--- src/rtl/tdm_voice_scheduler_pkg.sv ---
// tdm_voice_scheduler_pkg: shared waveform codes, FSM encoding and default sizes
package tdm_voice_scheduler_pkg;
  localparam int VOICES_DEF      = 8;
  localparam int VOICES_BITS_DEF = 3;
  localparam int PHASE_W_DEF     = 24;
  localparam int ADDR_W_DEF      = 8;
  typedef enum logic [1:0] {
    WAVE_SIN = 2'd0,
    WAVE_TRI = 2'd1,
    WAVE_SQR = 2'd2,
    WAVE_SAW = 2'd3
  } wave_e;
  localparam logic [0:0] ST_IDLE = 1'b0;
  localparam logic [0:0] ST_RUN  = 1'b1;
endpackage

--- src/rtl/tdm_voice_scheduler_nco_phase_bank.sv ---
// tdm_voice_scheduler_nco_phase_bank: per-voice phase accumulators with config regfile
module tdm_voice_scheduler_nco_phase_bank
  import tdm_voice_scheduler_pkg::*;
#(
  parameter int VOICES      = VOICES_DEF,
  parameter int VOICES_BITS = VOICES_BITS_DEF,
  parameter int PHASE_W     = PHASE_W_DEF,
  parameter int ADDR_W      = ADDR_W_DEF
) (
  input  logic                   i_clk,
  input  logic                   i_rst,
  input  logic                   i_inc,
  input  logic [VOICES_BITS-1:0] i_idx,
  output logic [ADDR_W-1:0]      o_addr,
  output logic [1:0]             o_wave,
  output logic                   o_en,
  input  logic                   i_we,
  input  logic [VOICES_BITS-1:0] i_wr_idx,
  input  logic [PHASE_W-1:0]     i_tuning,
  input  logic [1:0]             i_wave,
  input  logic                   i_en,
  input  logic                   i_clr
);
  logic [PHASE_W-1:0] r_phase  [VOICES];
  logic [PHASE_W-1:0] r_tuning [VOICES];
  logic [1:0]         r_wave   [VOICES];
  logic               r_en     [VOICES];

  assign o_addr = r_phase[i_idx][PHASE_W-1 -: ADDR_W];
  assign o_wave = r_wave[i_idx];
  assign o_en   = r_en[i_idx];

  // config writes land at the edge; a clear wins over the same-edge increment,
  // and the increment always uses the pre-write tuning and enable
  always_ff @(posedge i_clk) begin
    for (int v = 0; v < VOICES; v++) begin
      if (i_rst) begin
        r_phase[v]  <= '0;
        r_tuning[v] <= '0;
        r_wave[v]   <= WAVE_SIN;
        r_en[v]     <= 1'b0;
      end else begin
        if (i_we && i_wr_idx == VOICES_BITS'(v)) begin
          r_tuning[v] <= i_tuning;
          r_wave[v]   <= i_wave;
          r_en[v]     <= i_en;
        end
        if (i_we && i_clr && i_wr_idx == VOICES_BITS'(v))
          r_phase[v] <= '0;
        else if (i_inc && i_idx == VOICES_BITS'(v) && r_en[v])
          r_phase[v] <= r_phase[v] + r_tuning[v];
      end
    end
  end
endmodule

--- src/rtl/tdm_voice_scheduler.sv ---
// tdm_voice_scheduler: round-robin TDM voice walker feeding the wavetable BRAM interface
module tdm_voice_scheduler
  import tdm_voice_scheduler_pkg::*;
#(
  parameter int VOICES      = VOICES_DEF,
  parameter int VOICES_BITS = VOICES_BITS_DEF,
  parameter int PHASE_W     = PHASE_W_DEF,
  parameter int ADDR_W      = ADDR_W_DEF
) (
  input  logic                   sys_clk,
  input  logic                   sys_rst,
  input  logic                   sample_tick,
  input  logic                   cfg_we,
  input  logic [VOICES_BITS-1:0] cfg_voice,
  input  logic [PHASE_W-1:0]     cfg_tuning,
  input  logic [1:0]             cfg_wave,
  input  logic                   cfg_en,
  input  logic                   cfg_phase_clr,
  output logic [ADDR_W-1:0]      nco_addr_out,
  output logic [1:0]             wave_sel_out,
  output logic [VOICES_BITS-1:0] channel_num_out,
  output logic                   is_chan_en_out,
  output logic                   slot_valid,
  output logic                   frame_busy,
  output logic                   frame_done,
  output logic                   tick_overrun
);
  logic [0:0]             r_state;
  logic [VOICES_BITS-1:0] r_slot;
  logic                   w_run;
  logic                   w_last;
  logic [ADDR_W-1:0]      w_addr;
  logic [1:0]             w_wave;
  logic                   w_en;

  assign w_run  = (r_state == ST_RUN);
  assign w_last = (r_slot == VOICES_BITS'(VOICES - 1));

  tdm_voice_scheduler_nco_phase_bank #(
    .VOICES(VOICES), .VOICES_BITS(VOICES_BITS), .PHASE_W(PHASE_W), .ADDR_W(ADDR_W)
  ) u_bank (
    .i_clk(sys_clk), .i_rst(sys_rst), .i_inc(w_run), .i_idx(r_slot),
    .o_addr(w_addr), .o_wave(w_wave), .o_en(w_en),
    .i_we(cfg_we), .i_wr_idx(cfg_voice), .i_tuning(cfg_tuning),
    .i_wave(cfg_wave), .i_en(cfg_en), .i_clr(cfg_phase_clr)
  );

  // frame FSM: a tick in IDLE starts a walk over every slot, then back to IDLE
  always_ff @(posedge sys_clk) begin
    if (sys_rst) begin
      r_state <= ST_IDLE;
      r_slot  <= '0;
    end else if (!w_run) begin
      r_state <= sample_tick ? ST_RUN : ST_IDLE;
      r_slot  <= '0;
    end else begin
      r_state <= w_last ? ST_IDLE : ST_RUN;
      r_slot  <= w_last ? '0 : r_slot + VOICES_BITS'(1);
    end
  end

  // registered slot outputs, forced to zero outside a frame
  always_ff @(posedge sys_clk) begin
    if (sys_rst) begin
      nco_addr_out    <= '0;
      wave_sel_out    <= '0;
      channel_num_out <= '0;
      is_chan_en_out  <= 1'b0;
      slot_valid      <= 1'b0;
      frame_busy      <= 1'b0;
      frame_done      <= 1'b0;
      tick_overrun    <= 1'b0;
    end else begin
      nco_addr_out    <= (w_run && w_en) ? w_addr : '0;
      wave_sel_out    <= w_run ? w_wave : 2'b00;
      channel_num_out <= w_run ? r_slot : '0;
      is_chan_en_out  <= w_run && w_en;
      slot_valid      <= w_run;
      frame_busy      <= w_run;
      frame_done      <= slot_valid && channel_num_out == VOICES_BITS'(VOICES - 1);
      tick_overrun    <= w_run && sample_tick;
    end
  end
endmodule

--- config.mk ---
export PLATFORM = asap7
export DESIGN_NAME = tdm_voice_scheduler
export DESIGN_NICKNAME = d
export VERILOG_FILES = /design/src/rtl/tdm_voice_scheduler_pkg.sv /design/src/rtl/tdm_voice_scheduler_nco_phase_bank.sv /design/src/rtl/tdm_voice_scheduler.sv
export SDC_FILE = /design/constraint.sdc
export NUM_CORES = 1
export LEC_CHECK = 0
export BUFFER_PORTS_ARGS = -buffer_cell BUFx2_ASAP7_75t_R
export CAP_MARGIN = 20
export CORE_ASPECT_RATIO = 1.25
export CORE_MARGIN = 2
export CORE_UTILIZATION = 37
export CORNER = BC
export DETAILED_ROUTE_END_ITERATION = 7
export GPL_TIMING_DRIVEN = 0
export PLACE_DENSITY = 0.59
export SYNTH_ARGS = -nofsm -noshare
export SYNTH_HDL_FRONTEND = slang
export SYNTH_SLANG_ARGS = --single-unit
export TNS_END_PERCENT = 20
--- constraint.sdc ---
# times in ps, capacitances in fF
create_clock -name sys_clk -period 300 [get_ports sys_clk]
set_clock_uncertainty 5 [all_clocks]
set_input_delay 0 -clock sys_clk [delete_from_list [all_inputs] [get_ports sys_clk]]
set_output_delay 0 -clock sys_clk [all_outputs]
set_load 2 [all_outputs]
* Word level (Yosys, flattened, before mapping) *
Memory sizes are Yosys's and may differ from the RTL's. A register that Yosys moved wholly into a read port is not among the register bits.
Cells that the tools add are included.

storage, ports and cells
  register bits after elaboration = 11
  RAM bits = 408
  memories = 4
  word-level logic and storage cells = 244

memory list
  memory           words  bits a word  rd ports  clocked after memory_dff  write ports  line                                      source
  u_bank.r_phase   8      24           9         1                         8            tdm_voice_scheduler_nco_phase_bank.sv:24  logic [PHASE_W-1:0] r_phase [VOICES];
  u_bank.r_tuning  8      24           8         0                         8            tdm_voice_scheduler_nco_phase_bank.sv:25  logic [PHASE_W-1:0] r_tuning [VOICES];
  u_bank.r_wave    8      2            1         1                         8            tdm_voice_scheduler_nco_phase_bank.sv:26  logic [1:0] r_wave [VOICES];
  u_bank.r_en      8      1            9         1                         8            tdm_voice_scheduler_nco_phase_bank.sv:27  logic r_en [VOICES];

operators by class
  mux-type cells = 126
  reductions and logical operators = 41
  $add $sub $neg = 9
  bitwise gates (word level) = 42
  equal/unequal tests = 15

operators by type and width
  operator                                             number
  2-to-1 mux 24 bit                                    24
  adder 24 bit                                         8
  2-to-1 mux 1 bit                                     93
  bitwise OR 1 bit                                     40
  logical AND 1 bit                                    36
  equality test 3 bit, second input constant           9
  2-to-1 mux 2 bit                                     8
  equality test 3 x 2 -> 1 bit, second input constant  4
  equality test 3 x 1 -> 1 bit, second input constant  2
  logical NOT 3 bit                                    2
  OR reduction 2 bit                                   2
  adder 3 x 1 -> 3 bit, second input constant          1
  2-to-1 mux 3 bit                                     1
  OR reduction 3 bit                                   1
  NOT 1 bit                                            2

* Depth between registers and ports, before layout *
Gate-level depths: netlist of the first run.

  depth in word-level cells = 8
  mapped depth = 11
  depth with buffers taken out = 10

* By module *
A second synthesis of the first run with hierarchy kept.

unflattened totals
  cells, all modules = 3,728
  area, all modules = 475.425 um^2

by module, submodules not included
  module                              instances  seq. area each (um^2)  area an instance (um^2)  cells each
  tdm_voice_scheduler_nco_phase_bank  1          118.973                465.437                  3,656
  tdm_voice_scheduler                 1          6.124                  9.987                    72

* Worst setup path before layout of the first run *
Ideal clock, no wire load.

  kind = register -> register
  start point = memory u_bank.r_tuning[1][48] (netlist bit)
  end point = memory u_bank.r_phase[6][22] (netlist bit)
  clock period less this slack = 275.3 ps
  arrival time = 261.2 ps
  setup slack = 24.7 ps
  stages on the path, launching flop included = 11
  required time = 285.9 ps
  cell sequence = DFFHQNx1 NOR2x1 FAx1 MAJx2 OA211x2 OR3x1 AOI211x1 OA211x2 OA21x2 OA211x2 AO221x2

RTL lines
  what             line
  start, declared  tdm_voice_scheduler_nco_phase_bank.sv:25
  end, declared    tdm_voice_scheduler_nco_phase_bank.sv:24

==> flow_summary.yaml, run 1 <==
status:
  status: "complete, no violations"
worst_setup_path:
  startpoint: "r_state"
  arrival_ps: 355
  crit_fanout: 10
  r2r_slack_ps: 4
  path_class: "reg2reg"
  endpoint_kind: "register"
  r2r_cells: 10
  start_kind: "register"
  rr_startpoint: "r_state"
  r2r_end: "u_bank.r_phase[3][16]"
  required_ps: 359
floorplanning:
  fp-row-count: 148
  design.die.area_sq_um: 1602
  core_area_sq_um: 1284
  io_pins: 53
  die_w_microns: 36.20
  die_h_microns: 44.26
  start_util: 0.3736
clocking:
  cts-htree-levels: 1
  clk_latency_ps: 83
  clock_sinks: 429
  tritoncts: "built"
  cts_buffers: 26
  cts_max_path_buffers: 3
  clk_pin_slew_worst_paths_ps: 16
  cts_setup_buffers: 0
  cts_root_buf: "BUFx8"
logic_synthesis:
  ys_types: 53
  syn-num-nets: 3833
  syn_area_sq_um: 479.7
  netlist_instances: 3790
  async_flop_share: 0
  synth_seq_cells: 429
  ys.flop_type: "DFFHQNx1"
  avgSynthCellArea_sq_um: 0.1266
  ys_warn_count: 1
  yosysSeqAreaShare: 0.2608
final_layout:
  diodes: 0
  post-route-util: 0.4051
  final_nets: 4099
  final_common_cell: "BUFx2"
  mostFrequentLayoutCells: "BUFx2, DFFHQNx1, OA21x2, OAI21x1, INVx1"
  final_cell_area_sq_um: 520.1
  drive_above_1_share: 0.4734
  area_delta_synth_final_pct: 8.416
  n_fill_cell: 6392
sta:
  finalCritPeriodShare: 0.9855
  final-setup-viol-count: 0
  hold_viol: 0
  whs_ps: 4.792
  finalMaxSlewViolations: 0
  min_period_ps: 295.6
  max_freq_mhz: 3383
  worst_pin_slew_ps: 90.97
  final.setup.tns_ps: 0
  relSlewSlack: 0.7157
  rsz0062_at_grt: "no"
  setup_ws_ps: 4.364
global_route:
  grt_pass1_wl_microns: 18410
  grt_usage: 0.09116
  grt_pass1_vias: 31210
  grt_start_max_net_pins: 25
  grt_overflow_total: 0
routing:
  drc: 0
  drt-initial-drc-count: 843
  dr_wl_m4_microns: 1015
  wl_m2_microns: 4976
  vias: 35700
  wl_per_cell_microns: 2.832
  dr.pass1.iters: 5
  ant_nets: 0
  vias_per_cell: 8.029
  wl_m3_microns: 6467
  wirelength_microns: 12590
pwr:
  power_density_nw_per_um2: 9666
  cellLeakagePower_nw: 369.9
  peakVddDrop_mv: 5.841
hold_path:
  min_to: "u_bank.r_tuning[0][86]"
  hp-class: "in2reg"
  hold_depth: 6
  hp-start: "cfg_tuning[14]"
placed_design:
  place_hpwl_microns: 9343
  gp_congestion: 0.5921
  dpl-instance-area_sq_um: 494.2
  place_ws_ps: 5.816
  io_buffers: 51
job:
  maxCapViolCount: 0
## critical path, stage by stage, from the launching register on
cell      delay, ps
DFFHQNx1         49
OR2x2            25
INVx3            13
NAND2x1          18
OR3x1            29
NOR2x1           21
BUFx3            26
OR3x1            34
BUFx4f           27
OA21x2           18
OAI21x1           8
## cells in the mapped netlist (23+ instances only)
master,instances,share of area
BUFx3,31,0.0057
AND4x1,56,0.012
AND2x2,157,0.029
MAJx2,122,0.033
NAND3x1,23,0.0077
OR4x1,57,0.012
AOI211x1,31,0.011
AO21x1,183,0.033
BUFx2,296,0.045
NOR2x1,122,0.022
OR3x1,109,0.020
DFFHQNx1,429,0.26
OAI21x1,333,0.081
NAND2x1,222,0.040
OA211x2,112,0.027
OR2x2,133,0.024
XNOR2x2,168,0.056
OAI22x1,41,0.012
INVx1,231,0.021
AOI21x1,56,0.014
AND3x1,110,0.020
AO32x1,45,0.011
XOR2x2,169,0.057
OA21x2,363,0.077
## worst max path at each step
stage	to	slack (ps)	cells past startpoint
finish	u_bank.r_phase[3][16]	4	10
floorplan	u_bank.r_phase[6][22]	25	10
detailed placement	u_bank.r_phase[4][22]	6	10
CTS	u_bank.r_phase[6][22]	4	10
global placement	u_bank.r_phase[4][22]	6	10
global route	u_bank.r_phase[3][16]	2	10
## logic make-up (layout without fill, tap and decap cells)
| kind of cell | count (synthesis) | count (layout) | synth area share |
|---|---|---|---|
| AOI/OAI and AO/OA | 1286 | 1286 | 0.3125 |
| buffers and inverters | 565 | 850 | 0.07350 |
| xor gates and xnor gates | 348 | 348 | 0.1167 |
| and+or+nand+nor | 1032 | 1032 | 0.1997 |
| adders and majority gates | 130 | 130 | 0.03678 |
| DFF | 429 | 429 | 0.2608 |
## stage by stage
step	std cells	total power, mW
after floorplan	3790	2.981
after global placement	4212	3.109
after detailed placement	4212	3.113
after CTS	4445	5.047
after global routing	4446	5.141
final	4446	5.027
## power breakdown
group	internal, mW	switching (mW)
registers	2.25	0.0700
logic	0.359	0.414
clock network	1.06	0.877
## what timing repair did
| item | in CTS | in global routing |
|---|---|---|
| gates resized for setup | 0 | 2 |
| setup endpoints to repair | 0 | 2 |
| endpoints found under the hold margin | 280 | 1 |
| hold buffers | 186 | 1 |
## layer usage
| layer | vias up | global-route usage | share of wire |
|---|---|---|---|
| M7 | - | 0 | 0 |
| M2 | 20340 | 0.2154 | 0.40 |
| M1 | 13740 | - | - |
| M6 | 0 | 0 | 0 |
| M3 | 1523 | 0.1990 | 0.51 |
| M5 | 0 | 0.008449 | 0.011 |
| M4 | 96 | 0.01397 | 0.081 |
## sequential cells by signal (all words and copies together), names as in the netlist
name             count
is_chan_en_out       1
r_state              1
r_slot               3
frame_busy           1
u_bank.r_phase     192
tick_overrun         1
u_bank.r_en          8
u_bank.r_wave       16
channel_num_out      3
u_bank.r_tuning    192
frame_done           1
nco_addr_out         8
wave_sel_out         2
## cell type report
class,count,area [sq um],area share
Buffer,332,25.05,0.04816
Clock buffer,40,10.95,0.02105
Clock inverter,7,1.210,0.002327
Inverter,233,10.24,0.01968
Multi-Input combinational cell,2796,319.3,0.6140
Sequential cell,429,125.1,0.2406
Tap cell,371,10.82,0.02080
Timing Repair Buffer,238,17.35,0.03336
No activity file was read; power rests on OpenSTA's default activity.
==> run 2: changes to the inputs <==
Settings changed: CORE_ASPECT_RATIO 1.25 to 0.9.
==> run 2 against run 1 <==
- global-route usage about the same
- critical endpoint is now u_bank.r_phase[4][16]
- largest cell class unchanged
- sequential power hardly changed
- largest power group unchanged
- first-iteration DRC count fell by 16%
==> flow_summary.yaml, run 2 (same netlist as run 1, synthesis figures left out) <==
worst_setup_path:
  crit_path_top_delay_cell: "DFFHQNx1"
  r2r_slack_ps: 10
  path_class: "reg2reg"
  start_kind: "register"
  cp_num_cells: 10
  startpoint: "u_bank.r_tuning[1][0]"
  endpoint_kind: "register"
  crit_fanout: 5
  path_buf_inv: 0
  r2r_end: "u_bank.r_phase[4][16]"
  rr_startpoint: "u_bank.r_tuning[1][0]"
  path_cells: "NOR2x1, FAx1, MAJx2, OA211x2, OR5x1, NAND2x1, AO21x1, XOR2x2, OA211x2, AO21x1"
  cp_slowest_stage_delay_ps: 51
  path_delay_family: "compound AO/OA/AOI/OAI gates"
  r2r_cells: 10
  required_ps: 363
  arrival_ps: 354
routing:
  drc: 0
  drt-initial-drc-count: 705
  wirelength_microns: 12680
  ant_nets: 0
  vias: 36130
  dr.pass1.iters: 4
  wl_per_cell_microns: 2.889
  vias_per_cell: 8.234
final_layout:
  drive_above_1_share: 0.4736
  final_cell_area_sq_um: 519.3
  largestRegisters: "u_bank.r_phase: 192 flops, u_bank.r_tuning: 192 flops, u_bank.r_wave: 16 flops"
  mostFrequentLayoutCells: "BUFx2, DFFHQNx1, OA21x2, OAI21x1, INVx1"
  final_common_cell: "BUFx2"
  diodes: 0
  area_delta_synth_final_pct: 8.261
  final_nets: 4098
  post-route-util: 0.4065
pwr:
  cellLeakagePower_nw: 370.6
  power_density_nw_per_um2: 9809
  peakVddDrop_mv: 6.200
status:
  status: "complete, no violations"
clocking:
  clk_pin_slew_worst_paths_ps: 14
  tritoncts: "built"
  cts_root_buf: "BUFx8"
  cts-htree-levels: 1
  cts_setup_buffers: 0
  clk_latency_ps: 81
  cts_max_path_buffers: 3
  clock_sinks: 429
  cts_buffers: 26
floorplanning:
  die_h_microns: 38.16
  core_area_sq_um: 1278
  die_w_microns: 41.95
  io_pins: 53
  design.die.area_sq_um: 1601
  start_util: 0.3755
  fp-row-count: 125
sta:
  final.setup.tns_ps: 0
  max_freq_mhz: 3447
  min_period_ps: 290.1
  relSlewSlack: 0.6674
  whs_ps: 3.770
  finalMaxSlewViolations: 0
  hold_viol: 0
  worst_pin_slew_ps: 106.4
  final-setup-viol-count: 0
  rsz0062_at_grt: "no"
  finalCritPeriodShare: 0.9669
job:
  maxCapViolCount: 0
placed_design:
  io_buffers: 51
  gp_congestion: 0.5886
  place_hpwl_microns: 9291
  dpl-instance-area_sq_um: 492.5
global_route:
  grt_start_max_net_pins: 24
  grt-busiest-layer: "M2"
  grt_util_m3: 0.1822
  grt_pass1_vias: 30750
  grt_overflow_total: 0
  m4_usage: 0.01092
  grtUsagem2: 0.2361
  grt_usage: 0.09134
  grt_pass1_wl_microns: 18360
hold_path:
  hold_depth: 6
  min_to: "u_bank.r_tuning[1][35]"
  hp-start: "cfg_tuning[11]"
  hp-class: "in2reg"
run 2: worst register-to-register path, stage by stage, from the launching register on:
cell and delay (ps):
DFFHQNx1 51, NOR2x1 18, FAx1 21, MAJx2 27, OA211x2 28, OR5x1 36, NAND2x1 19, AO21x1 18
XOR2x2 27, OA211x2 19, AO21x1 11
run 2: repair_timing:
item | 4_1_cts | 5_1_grt
resized for setup | 0 | 2
hold endpoints to repair | 269 | 0
hold buffers | 186 | 0
setup endpoints to repair | 0 | 3
run 2: final cells by class:
type	instances	area, sq um
well taps	313	9.127
inverters	233	10.24
repair buffers	237	17.28
plain buffers	332	25.02
multi-input cells	2796	319.3
flip-flops and latches	429	125.1
clock buffers	39	11.49
fillers	6249	758.3
clock inverters	9	1.706
run 2: through the flow:
stage / power [mW] / instances / worst slack [ps]
after global placement: 3.111 / 4154 / 7.856
final: 5.094 / 4388 / 9.919
after CTS: 5.117 / 4388 / 5.497
after floorplan: 2.981 / 3790 / 24.66
after detailed placement: 3.114 / 4154 / 6.952
after global routing: 5.210 / 4388 / 0.6624
run 2: power by group:
group          total (mW)  internal, mW  leakage, nW  switching [mW]
Combinational       0.771         0.358          288           0.413
Clock                2.00          1.12         12.2           0.881
Sequential           2.32          2.25         70.5          0.0705
Total                5.09          3.73          371            1.36
run 2: metal layers:
| metal | wire [microns] | vias up | part of all wire |
|---|---|---|---|
| M5 | 255 | 0 | 0.020 |
| M6 | 0 | 0 | 0 |
| M2 | 5474 | 20590 | 0.43 |
| M7 | 0 | - | 0 |
| M1 | - | 13740 | - |
| M3 | 5972 | 1663 | 0.47 |
| M4 | 973 | 139 | 0.077 |
run 2: worst max path at each step:
| stage | end | slack, ps |
|---|---|---|
| after detailed placement | u_bank.r_phase[6][22] | 7 |
| after floorplan | u_bank.r_phase[6][22] | 25 |
| final | u_bank.r_phase[4][16] | 10 |
| after global routing | u_bank.r_phase[7][20] | 0.7 |
| after global placement | u_bank.r_phase[6][22] | 8 |
| after CTS | u_bank.r_phase[6][22] | 5 |
